**src/rtl/uart_rx_unit_pkg.sv**
```systemverilog
// Shared types and helpers for the UART receiver and its FIFO.
// Status-register bit positions and load addresses live in the shared uart_defs.v include.
package uart_rx_unit_pkg;

  typedef enum logic [2:0] {
    StIdle,
    StStart,
    StData,
    StStop,
    StWaitHigh
  } rx_state_e;

  // Returns b with bit idx replaced by v.
  function automatic logic [7:0] set_bit(input logic [7:0] b, input logic [2:0] idx,
                                         input logic v);
    logic [7:0] r;
    r      = b;
    r[idx] = v;
    return r;
  endfunction

endpackage

```
**src/rtl/uart_rx_unit_if.sv**
```systemverilog
// Load-path view of the UART receiver: FIFO pop, head data, occupancy and sticky status.
interface uart_rx_unit_if #(
  parameter int unsigned DEPTH = 32
);

  logic                     uart_fifo_read_en;
  logic [7:0]               uart_fifo_data;
  logic                     fifo_empty;
  logic [$clog2(DEPTH):0]   fifo_count;
  logic                     status_clear;
  logic                     overrun;
  logic                     frame_error;

  // master: the load path that pops bytes and clears status
  modport master (
    output uart_fifo_read_en,
    output status_clear,
    input  uart_fifo_data,
    input  fifo_empty,
    input  fifo_count,
    input  overrun,
    input  frame_error
  );

  // slave: the receiver that owns the FIFO and flags
  modport slave (
    input  uart_fifo_read_en,
    input  status_clear,
    output uart_fifo_data,
    output fifo_empty,
    output fifo_count,
    output overrun,
    output frame_error
  );

endinterface

```
**src/rtl/uart_rx_fifo.sv**
```systemverilog
// Byte FIFO with show-ahead head, explicit occupancy counter and push-while-full-and-popping rule.
module uart_rx_fifo #(
  parameter int unsigned DEPTH = 32
) (
  input  logic                     clk,
  input  logic                     rst,
  input  logic                     push_i,
  input  logic [7:0]               data_i,
  input  logic                     pop_i,
  output logic [7:0]               data_o,
  output logic                     empty_o,
  output logic                     full_o,
  output logic [$clog2(DEPTH):0]   count_o
);

  localparam int unsigned PtrW = $clog2(DEPTH);
  localparam int unsigned CntW = PtrW + 1;

  logic [7:0]      mem_q [DEPTH];
  logic [PtrW-1:0] wr_ptr_q, wr_ptr_d;
  logic [PtrW-1:0] rd_ptr_q, rd_ptr_d;
  logic [CntW-1:0] count_q, count_d;
  logic            empty, full;
  logic            pop_eff, push_eff;

  assign empty = (count_q == '0);
  assign full  = (count_q == CntW'(DEPTH));

  // A full FIFO still accepts a push when the head is popped on the same edge.
  assign pop_eff  = pop_i & ~empty;
  assign push_eff = push_i & (~full | pop_eff);

  always_comb begin
    wr_ptr_d = wr_ptr_q;
    rd_ptr_d = rd_ptr_q;
    count_d  = count_q;
    if (push_eff) begin
      wr_ptr_d = wr_ptr_q + 1'b1;
    end
    if (pop_eff) begin
      rd_ptr_d = rd_ptr_q + 1'b1;
    end
    case ({push_eff, pop_eff})
      2'b10:   count_d = count_q + 1'b1;
      2'b01:   count_d = count_q - 1'b1;
      default: count_d = count_q;
    endcase
  end

  always_ff @(posedge clk or negedge rst) begin
    if (!rst) begin
      wr_ptr_q <= '0;
      rd_ptr_q <= '0;
      count_q  <= '0;
    end else begin
      wr_ptr_q <= wr_ptr_d;
      rd_ptr_q <= rd_ptr_d;
      count_q  <= count_d;
    end
  end

  always_ff @(posedge clk or negedge rst) begin
    if (!rst) begin
      for (int i = 0; i < int'(DEPTH); i++) begin
        mem_q[i] <= '0;
      end
    end else if (push_eff) begin
      mem_q[wr_ptr_q] <= data_i;
    end
  end

  assign data_o  = empty ? 8'h00 : mem_q[rd_ptr_q];
  assign empty_o = empty;
  assign full_o  = full;
  assign count_o = count_q;

endmodule

```
**src/rtl/uart_rx_unit.sv**
```systemverilog
// 8N1 UART receiver: synchronises the RX line, deserialises frames mid-bit and queues bytes
// in a FIFO read by the load path, with sticky overrun and framing-error flags.
module uart_rx_unit
  import uart_rx_unit_pkg::*;
#(
  parameter int unsigned CLKS_PER_BIT = 868,
  parameter int unsigned DEPTH        = 32
) (
  input  logic           clk,
  input  logic           rst,
  input  logic           uart_input_line,
  uart_rx_unit_if.slave  bus
);

  localparam int unsigned TickW = $clog2(CLKS_PER_BIT);
  localparam logic [TickW-1:0] TickLast = TickW'(CLKS_PER_BIT - 1);
  localparam logic [TickW-1:0] TickHalf = TickW'(CLKS_PER_BIT / 2 - 1);

  logic             rx_meta_q, rx_s_q;
  rx_state_e        state_q, state_d;
  logic [TickW-1:0] tick_q, tick_d;
  logic [2:0]       bit_idx_q, bit_idx_d;
  logic [7:0]       shift_q, shift_d;
  logic             overrun_q, overrun_d;
  logic             frame_error_q, frame_error_d;
  logic             push;
  logic             frame_err_set;
  logic             fifo_full;

  // Two-flop synchroniser, idle-high reset value avoids a false start bit.
  always_ff @(posedge clk or negedge rst) begin
    if (!rst) begin
      rx_meta_q <= 1'b1;
      rx_s_q    <= 1'b1;
    end else begin
      rx_meta_q <= uart_input_line;
      rx_s_q    <= rx_meta_q;
    end
  end

  always_comb begin
    state_d       = state_q;
    tick_d        = tick_q;
    bit_idx_d     = bit_idx_q;
    shift_d       = shift_q;
    push          = 1'b0;
    frame_err_set = 1'b0;
    unique case (state_q)
      StIdle: begin
        if (!rx_s_q) begin
          state_d = StStart;
          tick_d  = '0;
        end
      end
      StStart: begin
        if (tick_q == TickHalf) begin
          if (rx_s_q) begin
            state_d = StIdle;
          end else begin
            state_d   = StData;
            tick_d    = '0;
            bit_idx_d = '0;
          end
        end else begin
          tick_d = tick_q + 1'b1;
        end
      end
      StData: begin
        if (tick_q == TickLast) begin
          shift_d = set_bit(shift_q, bit_idx_q, rx_s_q);
          tick_d  = '0;
          if (bit_idx_q == 3'd7) begin
            state_d = StStop;
          end else begin
            bit_idx_d = bit_idx_q + 1'b1;
          end
        end else begin
          tick_d = tick_q + 1'b1;
        end
      end
      StStop: begin
        if (tick_q == TickLast) begin
          tick_d = '0;
          if (rx_s_q) begin
            push    = 1'b1;
            state_d = StIdle;
          end else begin
            frame_err_set = 1'b1;
            state_d       = StWaitHigh;
          end
        end else begin
          tick_d = tick_q + 1'b1;
        end
      end
      StWaitHigh: begin
        if (rx_s_q) begin
          state_d = StIdle;
        end
      end
      default: state_d = StIdle;
    endcase
  end

  // Clear wins over a same-cycle set.
  always_comb begin
    overrun_d     = overrun_q | (push & fifo_full & ~bus.uart_fifo_read_en);
    frame_error_d = frame_error_q | frame_err_set;
    if (bus.status_clear) begin
      overrun_d     = 1'b0;
      frame_error_d = 1'b0;
    end
  end

  always_ff @(posedge clk or negedge rst) begin
    if (!rst) begin
      state_q       <= StIdle;
      tick_q        <= '0;
      bit_idx_q     <= '0;
      shift_q       <= '0;
      overrun_q     <= 1'b0;
      frame_error_q <= 1'b0;
    end else begin
      state_q       <= state_d;
      tick_q        <= tick_d;
      bit_idx_q     <= bit_idx_d;
      shift_q       <= shift_d;
      overrun_q     <= overrun_d;
      frame_error_q <= frame_error_d;
    end
  end

  uart_rx_fifo #(
    .DEPTH(DEPTH)
  ) u_fifo (
    .clk     (clk),
    .rst     (rst),
    .push_i  (push),
    .data_i  (shift_q),
    .pop_i   (bus.uart_fifo_read_en),
    .data_o  (bus.uart_fifo_data),
    .empty_o (bus.fifo_empty),
    .full_o  (fifo_full),
    .count_o (bus.fifo_count)
  );

  assign bus.overrun     = overrun_q;
  assign bus.frame_error = frame_error_q;

endmodule

```
**src/flat_wrapper.sv**
```systemverilog
// flat-port wrapper written by rule: the top's interface ports become plain ports
module uart_rx_unit_flat import uart_rx_unit_pkg::*;
#(
  parameter int unsigned CLKS_PER_BIT = 868,
  parameter int unsigned DEPTH        = 32
)
  (clk, rst, uart_input_line, bus_uart_fifo_read_en, bus_status_clear, bus_uart_fifo_data, bus_fifo_empty, bus_fifo_count, bus_overrun, bus_frame_error);
  uart_rx_unit_if #(.DEPTH(DEPTH)) bus_i ();
  input  logic clk;
  input  logic rst;
  input  logic uart_input_line;
  input wire logic [$bits(bus_i.uart_fifo_read_en)-1:0] bus_uart_fifo_read_en;
  input wire logic [$bits(bus_i.status_clear)-1:0] bus_status_clear;
  output wire logic [$bits(bus_i.uart_fifo_data)-1:0] bus_uart_fifo_data;
  output wire logic [$bits(bus_i.fifo_empty)-1:0] bus_fifo_empty;
  output wire logic [$bits(bus_i.fifo_count)-1:0] bus_fifo_count;
  output wire logic [$bits(bus_i.overrun)-1:0] bus_overrun;
  output wire logic [$bits(bus_i.frame_error)-1:0] bus_frame_error;
  assign bus_i.uart_fifo_read_en = bus_uart_fifo_read_en;
  assign bus_i.status_clear = bus_status_clear;
  assign bus_uart_fifo_data = bus_i.uart_fifo_data;
  assign bus_fifo_empty = bus_i.fifo_empty;
  assign bus_fifo_count = bus_i.fifo_count;
  assign bus_overrun = bus_i.overrun;
  assign bus_frame_error = bus_i.frame_error;
  uart_rx_unit #(.CLKS_PER_BIT(CLKS_PER_BIT), .DEPTH(DEPTH)) u_core (.clk(clk), .rst(rst), .uart_input_line(uart_input_line), .bus(bus_i));
endmodule
```
**config.mk**
```make
export PLATFORM = asap7
export DESIGN_NAME = uart_rx_unit_flat
export DESIGN_NICKNAME = d
export VERILOG_FILES = /design/src/rtl/uart_rx_unit_pkg.sv /design/src/rtl/uart_rx_unit_if.sv /design/src/rtl/uart_rx_fifo.sv /design/src/rtl/uart_rx_unit.sv /design/src/flat_wrapper.sv
export SDC_FILE = /design/constraint.sdc
export NUM_CORES = 1
export LEC_CHECK = 0
export BUFFER_PORTS_ARGS = -buffer_cell BUFx3_ASAP7_75t_R
export CORE_MARGIN = 2.5
export CORE_UTILIZATION = 35
export CORNER = WC
export DETAILED_ROUTE_END_ITERATION = 10
export MAX_ROUTING_LAYER = M5
export PLACE_DENSITY = 0.49
export SYNTH_ARGS = -nofsm -noshare
export SYNTH_HDL_FRONTEND = slang
export SYNTH_SLANG_ARGS = --single-unit
```
**constraint.sdc**
```tcl
# times in ps, capacitances in fF
create_clock -name clk -period 928 [get_ports clk]
set_clock_uncertainty 10 [all_clocks]
set_input_delay 139.2 -clock clk [delete_from_list [all_inputs] [get_ports clk]]
set_output_delay 139.2 -clock clk [all_outputs]
set_load 1 [all_outputs]
```
Word-level counts from Yosys, hierarchy flattened
Cells that the tools add are included.
- $lt $le $gt $ge: 5
- eq/ne operators: 18
- reduce and logical (&&, ||, !) cells: 11
- multiplexer cells: 37
- bitwise gates (word level): 12
- add/sub/neg operators: 6
- operators with widths (kind ; number):
    256-bit bitwise mux ; 1
    8-bit binary-select mux with 5-bit select ; 1
    8-bit demux with 5-bit select ; 1
    3-bit 2-to-1 mux ; 11
    8-bit 2-to-1 mux ; 4
    10-bit 2-to-1 mux ; 3
    10-bit one-hot mux with 3 select lines ; 1
    3-bit one-hot mux with 5 select lines ; 1
    6-bit >= comparator, second input constant ; 2
    5-bit inverter with 6-bit output ; 2
    6-bit one-hot mux with 2 select lines ; 1
    10-bit by 1-bit adder with 10-bit output, second input constant ; 1
    5-bit by 1-bit adder with 5-bit output, second input constant ; 2
    10-bit equality test, second input constant ; 1
    10-bit by 9-bit equality test with 1-bit output, second input constant ; 1
    2-bit by 1-bit != test with 1-bit output, second input constant ; 5
    1-bit 2-to-1 mux ; 9
    8-bit bitwise mux ; 1
    6-bit by 1-bit adder with 6-bit output, second input constant ; 1
    3-bit by 2-bit equality test with 1-bit output, second input constant ; 2
    3-bit equality test, second input constant ; 2
    6-bit equality test, second input constant ; 1
    6-bit zero test ; 1
    6-bit by 1-bit less-than comparator with 1-bit output, second input constant ; 1
    other kinds (22) ; 33
- register bits after elaboration: 300
- output and inout bits: 17

Longest topological paths before layout
Gate-level depths: netlist of the first run.
- depth after elaboration: 7
- mapped depth: 11

By module
From an unflattened synthesis of the first run, not the netlist that was laid out.
- cells, all modules: 1684
- area total of the unflattened synthesis: 237.771 um^2
- by module, submodules not included (module ; instances ; sequential area each (um^2) ; cells an instance ; area an instance (um^2)):
    uart_rx_fifo ; 1 ; 103.110 ; 1498 ; 213.320
    uart_rx_unit ; 1 ; 10.614 ; 186 ; 24.451

Worst setup path after synthesis of the first run
Ideal clock, no wire load.
- path kind: register -> output
- start: reg u_core.u_fifo.rd_ptr_q[0]
- end: out bus_uart_fifo_data[7]
- buffers on the path: 3
- stages on the path, launching flop included: 8
- data required time: 778.8 ps
- arrival time: 450.8 ps
- setup slack: 328.0 ps
- cell sequence: DFFASRHQNx1 BUFx2 BUFx2 BUFx2 OA211x2 OR3x1 AO33x2 OA21x2
- cells in the longest elaborated chain, start to end: 5
- RTL lines (item ; line ; source):
    from (decl) ; uart_rx_fifo.sv:21 ; logic [PtrW-1:0] rd_ptr_q, rd_ptr_d;
    from (signal assigned) ; uart_rx_fifo.sv:57 ; rd_ptr_q <= rd_ptr_d;
    5-bit inverter with 6-bit output (not written as such) ; uart_rx_fifo.sv:72 ; assign data_o = empty ? 8'h00 : mem_q[rd_ptr_q];
    8-bit binary-select mux with 5-bit select ; uart_rx_fifo.sv:72 ;
    8-bit 2-to-1 mux (not written as such) (2 in series) ; uart_rx_fifo.sv:72 ;
    8-bit 2-to-1 mux ; uart_rx_fifo.sv:72 ;
    to (decl) ; flat_wrapper.sv:14 ; output wire logic [$bits(bus_i.uart_fifo_data)-1:0] bus_uart_fifo_data;
No other way between the ends. The select of a mux whose other input is x is not followed.

Worst setup path after layout of the first run
- start: reg u_core.u_fifo.rd_ptr_q[1]
- end: out bus_uart_fifo_data[2]
The elaborated chain is that of the path after synthesis.

==> key figures, run 1 <==
Outcome
  – Status: completed

Critical path
  – Critical Path Start Type: flop
  – CP Max Fanout: approximately 70
  – Worst r2r path cells: 8
  – Crit path cell chain: BUFx5, OA211x2, OR3x1, AO33x2, OA21x2, BUFx3
  – Flop-to-flop setup slack: 177 ps
  – Critical path type: reg2out
  – Arr. time, crit path: between 600 and 700 ps
  – Worst Path Required: about 780 ps
  – CP max-delay cell: DFFASRHQNx1
  – CP Capture Type: output pin
  – Worst R2R End: u_core.u_fifo.mem_q[159]
  – R2R Path Start: u_core.tick_q[8]
  – CP max stage delay: approximately 140 ps

Route
  – Post-route DRC: 0
  – Final ANT Viol Nets: 0
  – Vias post-DR: between 15,000 and 20,000
  – DRT iter0 DRCs: roughly 420
  – Via density: approximately 7.5
  – Final WL: approximately 6000 um
  – Drt first pass iters: 4
  – DR WL/cell: 2.69 um

Clock network
  – Cts hold-fix bufs: 1
  – CTS Buffer Depth: 3
  – CTS tree: done
  – CTS Sinks: 300
  – Clock latency on the worst-skew pair: 130 ps
  – H-tree depth: 1
  – Worst-path clk slew: approximately 23 ps
  – CTS resizes: 0
  – Post-CTS setup buffer count: 0
  – Root buffer selected by CTS: BUFx8
  – Cts bufs inserted: 20

Global route
  – Largest net degree at the start of global routing: 103
  – Vias in the first global route: 14,244
  – Overflow left after global routing: 0
  – First-pass GRT wire length: between 8000 and 9000 um
  – All-layer global routing usage: 9.31%

Power
  – Power density over the cells: between 3000 and 4000 nW/um^2
  – Worst vdd ir: 0.00294 V
  – Leak: approximately 2.9 uW

Die
  – Die X: 31.3 um
  – Vert. Die Dim: about 31 um
  – Core footprint: approximately 680 sq um
  – Die Area: just under 1000 sq um
  – Initial core utilization: between 30% and 40%
  – Row count: 96
  – I/O pin count: 22

Synthesis
  – Ys Warns: 1
  – Synthesized instance count: 1,722
  – Post-Syn Area: about 240 sq um
  – Netlist cell types: 35
  – Simple-Gate Fraction of Synth Area: between 20% and 30%
  – FF+latch count, synth: 300
  – Post-synthesis compound-gate area fraction: between 20 and 25%
  – Xor and xnor area share after synthesis: less than 1%
  – Synth async-reset ratio: 100%
  – Mapped Avg Cell Area: 0.141 sq um
  – Top FF cell, synth: DFFASRHQNx1
  – Largest family of logic cells by synthesized area: simple AND/OR/NAND/NOR gates
  – Adder-cell share of the synthesized area: less than 1%
  – Seq/Total Area, Yosys: between 40% and 50%

STA
  – Final setup viols: 0
  – Slew margin rel.: around 14%
  – Final worst-path cycle share: 91.4%
  – Fin crit period: ~850 ps
  – Fmax: between 1000 and 1500 MHz
  – WHS: between 2 and 2.5 ps
  – Worst setup margin: between 70 and 80 ps
  – RSZ-0062 raised after global routing: no
  – Setup total negative slack: 0 ps
  – Slew Limit Fails: 0
  – Final hold vios: 0
  – Worst-Margin Slew: approximately 270 ps

Flow run
  – Max_cap viols: 0

Final layout
  – Share of cells above drive strength 1: between 20% and 30%
  – Nets@finish: slightly below 2,000
  – # diodes: 0
  – Layout Utilization: about 40%
  – Layout filler cell count: 3,444
  – Layout area overhead: 9.16%

Place
  – HPWL after DPL: between 3000 and 4000 um
  – Pre-CTS setup slack: about 190 ps
  – RD Place Congestion: 0.589
  – PortBufs: 21

Worst hold path
  – HP Class: in2async
==> cells in the mapped netlist (4+ instances only) <==
| library cell | instances | area share [%] |
|---|---|---|
| AND2x2 | 162 | 5.8 |
| INVx1 | 172 | 3.1 |
| OA33x2 | 12 | 0.72 |
| AND3x1 | 30 | 1.1 |
| OA21x2 | 130 | 5.5 |
| NAND2x1 | 247 | 8.9 |
| OR3x1 | 88 | 3.2 |
| XNOR2x2 | 12 | 0.79 |
| BUFx6f | 4 | 0.24 |
| OAI21x1 | 9 | 0.43 |
| OR2x2 | 29 | 1.0 |
| OR4x1 | 15 | 0.63 |
| DFFASRHQNx1 | 300 | 47 |
| AND5x1 | 5 | 0.24 |
| AO21x1 | 33 | 1.2 |
| AND2x4 | 6 | 0.36 |
| NOR2x1 | 33 | 1.2 |
| OA211x2 | 126 | 6.0 |
| BUFx2 | 118 | 3.5 |
| AOI21x1 | 147 | 7.1 |
| AO33x2 | 4 | 0.24 |
| BUFx3 | 8 | 0.29 |
| AND4x1 | 13 | 0.55 |
==> layout by cell type (no fill, tap or decap), types with 3 or more instances in the layout <==
cell,synthesis,layout
INVx1,172,169
DFFASRHQNx1,300,300
AND2x2,162,162
OR3x1,88,88
AND2x4,6,6
BUFx3,8,22
XNOR2x2,12,12
OR2x2,29,29
NOR3x1,3,3
AND5x1,5,5
BUFx5,0,7
AND4x1,13,13
OAI21x1,9,9
OA33x2,12,12
OA211x2,126,126
BUFx2,118,23
INVx2,0,3
OR4x1,15,15
AND3x1,30,30
NAND2x1,247,247
BUFx8,0,6
NOR2x1,33,33
OA21x2,130,130
AO33x2,4,4
NOR2x2,3,3
TIEHIx1,1,300
BUFx16f,0,18
AO21x1,33,33
AOI21x1,147,147
==> report_power, final <==
group / switching [uW] / total [uW] / internal [uW]
Combinational: 174 / 328 / 153
Sequential: 8.91 / 241 / 232
Clock: 108 / 234 / 126
Total: 291 / 804 / 510
==> layout make-up <==
class                   count  area [sq um]  share of cell area [%]
repair buffers             50          4.58                    1.73
well taps                 241          7.03                    2.65
inverters                 172          7.57                    2.85
clock inverters             3         0.233                  0.0880
tie cells                 300          13.1                    4.95
multi-input cells        1119           112                    42.1
clock buffers              29          7.19                    2.71
flip-flops and latches    300           114                    42.9
==> registers in the layout, indices dropped and copies added (netlist names) <==
| register | cells |
|---|---|
| u_core.u_fifo.count_o | 6 |
| u_core.bit_idx_q | 3 |
| u_core.state_q | 3 |
| u_core.shift_q | 8 |
| u_core.tick_q | 10 |
| u_core.bus.overrun | 1 |
| u_core.u_fifo.rd_ptr_q | 5 |
| u_core.rx_s_q | 1 |
| u_core.u_fifo.wr_ptr_q | 5 |
| u_core.rx_meta_q | 1 |
| u_core.bus.frame_error | 1 |
| u_core.u_fifo.mem_q | 256 |
==> worst max-delay path: cells and delay by family, from the launching register on <==
family / cells / cell delay (ps)
buffers and inverters: 2 / 134
DFF: 1 / 138
AOI/OAI and AO/OA: 3 / 217
and+or+nand+nor: 1 / 52
==> how the worst max path moves through the flow <==
stage,start,to,slack [ps],depth (start not counted)
3_3_place_gp,u_core.tick_q[8],u_core.u_fifo.mem_q[152],202,8
6_report,u_core.u_fifo.rd_ptr_q[1],bus_uart_fifo_data[2],80,6
5_1_grt,u_core.u_fifo.rd_ptr_q[1],bus_uart_fifo_data[3],50,7
3_5_place_dp,u_core.tick_q[8],u_core.u_fifo.mem_q[157],191,8
4_1_cts,u_core.u_fifo.rd_ptr_q[1],bus_uart_fifo_data[3],75,7
2_1_floorplan,u_core.u_fifo.rd_ptr_q[0],bus_uart_fifo_data[7],328,7
==> kinds of logic after synthesis <==
| kind of cell | count (synthesis) |
|---|---|
| simple gates | 636 |
| compound gates | 469 |
| buf+inv | 302 |
| flops | 300 |
| xor+xnor | 13 |
| fa+ha+maj | 1 |
| other cells | 1 |
==> stage by stage <==
step | power (uW) | instance area [sq um] | std cells
after floorplan | 501 | 256 | 2021
after global placement | 576 | 258 | 2180
after detailed placement | 576 | 258 | 2180
after CTS | 811 | 265 | 2213
after global routing | 834 | 265 | 2214
final | 804 | 265 | 2214
==> per-layer routing <==
| layer | global-route usage, % | up-vias | wire [um] |
|---|---|---|---|
| M6 | - | 0 | 0 |
| M7 | - | - | 0 |
| M1 | - | 5903 | - |
| M2 | 18.5 | 10002 | 2620 |
| M5 | 0.704 | 0 | 77 |
| M4 | 1.41 | 53 | 397 |
| M3 | 14.1 | 682 | 2870 |
Power figures use the tool's default switching activity.
==> inputs of run 2 (changes only) <==
Clock period 928 ps to 810 ps, I/O delays scaled along.
==> run 2 against run 1 <==
Net effect: design area up 0.83%; flip-flop and latch count unchanged; die area unchanged; worst setup slack worse by 57 ps; clock power up 20%; via count about the same; critical path type unchanged; hold slack better by 9.1 ps; core utilization up 0.32 points; critical endpoint is now bus_uart_fifo_data[5]; sequential share of layout area down 0.35 points; largest cell class unchanged.
==> key figures, run 2 (synthesis results as in run 1) <==
Outcome
  – Status: completed

Clock network
  – Cts bufs inserted: 20 (unchanged)
  – CTS Buffer Depth: 3 (unchanged)
  – CTS Sinks: 300 (unchanged)
  – CTS tree: done
  – Worst-path clk slew: 24 ps (+2 ps)
  – Root buffer selected by CTS: BUFx8
  – Clock latency on the worst-skew pair: 131 ps (about the same)
  – H-tree depth: 1 (unchanged)

Die
  – Vert. Die Dim: 31.3 um (unchanged)
  – Core footprint: 682 sq um (unchanged)
  – Die X: 31.3 um (unchanged)
  – Row count: 96 (unchanged)
  – Die Area: 983 sq um (unchanged)
  – Initial core utilization: 35.6% (unchanged)
  – I/O pin count: 22 (unchanged)

Route
  – Vias post-DR: 16,636 (-0.024%)
  – DR WL/cell: 2.68 um (-0.53%)
  – Post-route DRC: 0 (unchanged)
  – Final ANT Viol Nets: 0 (unchanged)
  – Final WL: 5980 um (+0.18%)
  – Via density: 7.46 (-0.74%)
  – DRT iter0 DRCs: 432 (+1.9%)
  – Drt first pass iters: 4 (unchanged)

Power
  – Seq pwr share: 29.5% (-0.5 points)
  – Sw frac: 36.4% (+0.25 points)
  – Leak: 2.92 uW (+1.5%)
  – Gate power share: 40.7% (about the same)
  – Power density over the cells: 3510 nW/um^2 (+16%)
  – Cell internal pwr: 594 uW (+16%)
  – Worst vdd ir: 0.00170 V (-42%)
  – Clk pwr share: 29.8% (+0.7 points)
  – Total power: 939 uW (+17%)
  – Net Sw Power: 342 uW (+18%)

Place
  – Placed insts: 2,192 (+0.55%)
  – HPWL after DPL: 3940 um (+1.8%)
  – RD Place Congestion: 0.591 (+0.34%)
  – Pre-CTS setup slack: 115 ps (-75.6 ps)
  – PortBufs: 21 (unchanged)

STA
  – Final setup viols: 0 (unchanged)
  – Final worst-path cycle share: between 90% and 100%
  – Worst-Margin Slew: 262 ps (-12.4 ps)
  – Worst setup margin: 23.2 ps (-56.6 ps)
  – Slew Limit Fails: 0 (unchanged)
  – Fin crit period: just under 800 ps
  – Fmax: ~1300 MHz
  – Slew margin rel.: 18.0% (+3.9 points)
  – Final hold vios: 0 (unchanged)

Critical path
  – Arr. time, crit path: 655 ps (-44 ps)
  – R2R Path Start: u_core.tick_q[8]
  – Critical Path Start Type: flop
  – Worst R2R End: u_core.u_fifo.mem_q[18]
  – Critical path type: reg2out
  – Worst Path Required: 679 ps (-100 ps)
  – CP max-delay cell: DFFASRHQNx1
  – CP Capture Type: output pin
  – CP Max Fanout: 36 (-50%)
  – Most used cell, CP: BUFx3
  – Crit path cell chain: BUFx6f, BUFx3, NAND2x1, OA211x2, OA33x2, AO21x1, AND3x1, BUFx3
  – Worst r2r path cells: 7 (-1)
  – CP max stage delay: 105 ps (-33 ps)
  – Flop-to-flop setup slack: 107 ps (-70 ps)

Final layout
  – Largest register FFs: 256 (unchanged)
  – Most frequent cells in the layout: 300 x DFFASRHQNx1, 300 x TIEHIx1, 247 x NAND2x1
  – Layout filler cell count: 3,471 (+0.78%)
  – Non-Filler Instances: 2,230 (+0.72%)
  – Biggest regs: u_core.u_fifo.mem_q: 256 flops, u_core.tick_q: 10 flops, u_core.shift_q: 8 flops
  – # diodes: 0 (unchanged)
  – Layout area overhead: 10.1%
  – Share of cells above drive strength 1: 29.6% (+0.62 points)
  – Nets@finish: 1,984 (+0.76%)
  – Largest reg by FF count: u_core.u_fifo.mem_q

Global route
  – Vias in the first global route: 14,439 (+1.4%)
  – All-layer global routing usage: 9.32% (+0.011 points)
  – First-pass GRT wire length: 8860 um (+0.39%)
  – Largest net degree at the start of global routing: 66 (-36%)
  – Overflow left after global routing: 0 (unchanged)

Flow run
  – Max_cap viols: 0 (unchanged)

Worst hold path
  – HP Class: in2async
==> run 2: cell types whose count changed in the layout (fill, tap and decap cells not counted), sizes merged <==
cell / delta
BUF: +12
INV: +3
CKINVDC: +1
==> run 2: worst max path at each step <==
stage	from	endpoint	slack, ps	depth (start not counted)
final	u_core.u_fifo.rd_ptr_q[1]	bus_uart_fifo_data[5]	23	8
after global routing	u_core.u_fifo.rd_ptr_q[1]	bus_uart_fifo_data[6]	-2	8
after CTS	u_core.u_fifo.rd_ptr_q[0]	bus_uart_fifo_data[6]	1	8
after detailed placement	u_core.tick_q[8]	u_core.u_fifo.mem_q[18]	115	7
after global placement	u_core.tick_q[8]	u_core.u_fifo.mem_q[163]	125	7
after floorplan	u_core.tick_q[8]	u_core.u_fifo.mem_q[250]	213	11
==> run 2: cell type report <==
class / instances / area, sq um / share of cell area, %
multi-input combinational: 1119 / 112 / 41.8
inverter: 172 / 7.60 / 2.84
tie: 300 / 13.1 / 4.91
sequential: 300 / 114 / 42.5
clock inverter: 7 / 0.816 / 0.305
timing repair buffer: 65 / 6.09 / 2.28
clock buffer: 26 / 7.26 / 2.72
tap: 241 / 7.03 / 2.63
==> run 2: power by group through the flow <==
stage          logic (uW)  registers, uW  clock network (uW)
3_5_place_dp          376            284                   0
3_3_place_gp          376            284                   0
2_1_floorplan         296            278                   0
4_1_cts               378            279                 285
6_report              382            277                 280
5_1_grt               399            278                 295
==> run 2: through the flow <==
stage	setup TNS, ps	hold WS (ps)	util (%)	area, sq um
floorplan	0	57.2	-	256
global placement	0	60.3	37.9	259
detailed placement	0	59.8	37.9	259
CTS	0	0.589	39.2	267
global route	-3.63	5.54	39.2	267
finish	0	11.3	39.2	267
==> run 2: metal layers <==
metal / vias up / global-route usage (%) / wire length [um]
M3: 660 / 14.0 / 2820
M2: 9991 / 18.8 / 2700
M5: 0 / 0.639 / 66
M7: - / - / 0
M4: 51 / 1.35 / 398
M6: 0 / - / 0
M1: 5934 / - / -
==> run 2: timing repair <==
item,4_1_cts,5_1_grt
setup endpoints to repair,8,8
setup buffers,0,1
hold endpoints to repair,48,1
resized for setup,6,7
hold buffers,3,1
==> run 2: worst max-delay path, delay by kind of cell, from the launching register on <==
| kind | cells | cell delay (ps) |
|---|---|---|
| compound gates | 3 | 153 |
| simple gates | 2 | 53 |
| buf+inv | 3 | 195 |
| flops | 1 | 105 |
==> inputs of run 3 (changes only) <==
Settings changed: MAX_ROUTING_LAYER M5 to unset.
==> run 3 against run 2 <==
Net effect: highest routed layer unchanged; via count barely moved; routed wire length fell by 0.62%; final cell count is 0.22% lower; fmax decreased by 1.8%; largest cell class unchanged; combinational power fell by 2%; non-clock buffer count is 6 lower; global-route usage decreased by 2.2 points; critical path type unchanged.
==> key figures, run 3 (synthesis results as in run 1) <==
Outcome
  – Status: completed

STA
  – Final setup viols: 0 (unchanged)
  – Worst-Margin Slew: 264 ps (+1.96 ps)
  – RSZ-0062 raised after global routing: yes
  – Final hold vios: 0 (unchanged)
  – WHS: 11.2 ps (-0.160 ps)
  – Final worst-path cycle share: 98.9% (+1.8 points)
  – Fmax: 1250 MHz (-1.8%)
  – Slew Limit Fails: 0 (unchanged)
  – Fin crit period: 801 ps (+14.6 ps)
  – Slew margin rel.: 17.4% (-0.61 points)

Clock network
  – CTS tree: done
  – Worst-path clk slew: 22 ps (-2 ps)
  – H-tree depth: 1 (unchanged)
  – CTS Sinks: 300 (unchanged)
  – CTS Buffer Depth: 3 (unchanged)
  – Root buffer selected by CTS: BUFx8
  – Clock latency on the worst-skew pair: 132 ps (about the same)
  – Cts bufs inserted: 20 (unchanged)

Final layout
  – FF+latch area: 114 sq um (unchanged)
  – Biggest regs: u_core.u_fifo.mem_q: 256 flops, u_core.tick_q: 10 flops, u_core.shift_q: 8 flops
  – Layout filler cell count: 3,463 (-0.23%)
  – # diodes: 0 (unchanged)
  – Largest register FFs: 256 (unchanged)
  – Share of cells above drive strength 1: 29.3% (-0.23 points)
  – Area occupied by multi-input gates: 112 sq um (unchanged)
  – Nets@finish: 1,978 (-0.30%)
  – Most frequent cells in the layout: 300 x DFFASRHQNx1, 300 x TIEHIx1, 247 x NAND2x1
  – Largest reg by FF count: u_core.u_fifo.mem_q
  – Layout area overhead: 9.73%

Power
  – Power density over the cells: 3510 nW/um^2 (-0.17%)
  – Worst vdd ir: 0.00196 V (+15%)
  – Leak: 2.91 uW (-0.47%)
  – Total power: 935 uW (-0.48%)

Route
  – DR WL/cell: 2.67 um (-0.40%)
  – Final ANT Viol Nets: 0 (unchanged)
  – Drt first pass iters: 4 (unchanged)
  – DRT iter0 DRCs: 287 (-34%)
  – Final WL: 5940 um (-0.62%)
  – Vias post-DR: 16,649 (+0.078%)
  – Via density: 7.48 (+0.30%)
  – Post-route DRC: 0 (unchanged)

Die
  – Core footprint: 682 sq um (unchanged)
  – Vert. Die Dim: 31.3 um (unchanged)
  – Initial core utilization: 35.6% (unchanged)
  – Die X: 31.3 um (unchanged)
  – Row count: 96 (unchanged)
  – I/O pin count: 22 (unchanged)
  – Die Area: 983 sq um (unchanged)

Critical path
  – Worst Path Required: 679 ps (about the same)
  – Critical path type: reg2out
  – CP Launch Point: u_core.u_fifo.rd_ptr_q[0]
  – R2R Path Start: u_core.tick_q[8]
  – Arr. time, crit path: 670 ps (+15 ps)
  – CP Max Fanout: 115 (+220%)
  – CP Capture Type: output pin
  – Critical Path Start Type: flop

Worst hold path
  – Hold Path Origin: bus_status_clear
  – HP Class: in2reg

Global route
  – All-layer global routing usage: 7.13% (-2.2 points)
  – Vias in the first global route: 14,521 (+0.57%)
  – Overflow left after global routing: 0 (unchanged)
  – First-pass GRT wire length: 8860 um (about the same)
  – Largest net degree at the start of global routing: 116 (+76%)

Flow run
  – Max_cap viols: 0 (unchanged)

Place
  – PortBufs: 21 (unchanged)
  – RD Place Congestion: 0.548 (-7.2%)
  – HPWL after DPL: 3900 um (-1.1%)
## run 3: cell types whose count changed in the layout (fill, tap and decap cells not counted), moves of 2 or more
cell	previous run	this run
BUFx10	4	2
BUFx2	26	29
BUFx4f	2	0
BUFx5	6	4
BUFx6f	5	1
BUFx8	5	9
INVx3	5	2
## run 3: routing by layer
layer | wire (um) | share of wire (%) | track usage, %
M7 | 0 | 0 | 0
M5 | 64 | 1.1 | 0.615
M6 | 0 | 0 | 0
M2 | 2640 | 44 | 18.6
M4 | 410 | 6.9 | 1.41
M3 | 2830 | 48 | 14.0
## run 3: worst paths after layout
check,to,slack (ps),cells past startpoint
max,bus_uart_fifo_data[3],9,7
min,u_core.bus.frame_error,11,3
max reg2reg,u_core.u_fifo.mem_q[18],107,7
min reg2reg,u_core.rx_s_q,59,1
max in group asynchronous,u_core.u_fifo.mem_q[112],536,3
min in group asynchronous,u_core.u_fifo.mem_q[206],18,2
## run 3: metrics by stage
step	cells	util [%]	setup WS [ps]	TNS, ps	instance area, sq um
4_1_cts	2225	39.1	4.59	0	266
3_3_place_gp	2187	37.9	127	0	258
2_1_floorplan	2021	-	213	0	256
5_1_grt	2225	39.1	-12.9	-41.3	267
3_5_place_dp	2187	37.9	117	0	258
6_report	2225	39.1	8.60	0	267
## run 3: cell type report
cell class / count / area share [%]
clock buffers: 31 / 2.93
well taps: 241 / 2.64
clock inverters: 3 / 0.0875
flip-flops and latches: 300 / 42.7
multi-input cells: 1119 / 41.9
repair buffers: 59 / 2.00
tie cells: 300 / 4.92
inverters: 172 / 2.84
## run 3: power breakdown
part / switching (uW) / internal, uW / leakage, uW / total [uW]
combinational: 197 / 176 / 1.97 / 374
sequential: 11.5 / 265 / 0.770 / 278
clock: 125 / 157 / 0.169 / 283
## run 3: critical path: stages, from the launching register on
cell,delay [ps]
DFFASRHQNx1,111
BUFx12,79
OA211x2,94
OR3x1,49
AND3x1,28
OR3x1,62
AND3x1,35
BUFx3,28
## run 3: repair_timing
action	CTS	global route
hold buffers	4	0
gates resized for setup	1	5
hold endpoints to repair	69	0
gates cloned	0	0
setup endpoints to repair	5	7
setup buffers	0	0
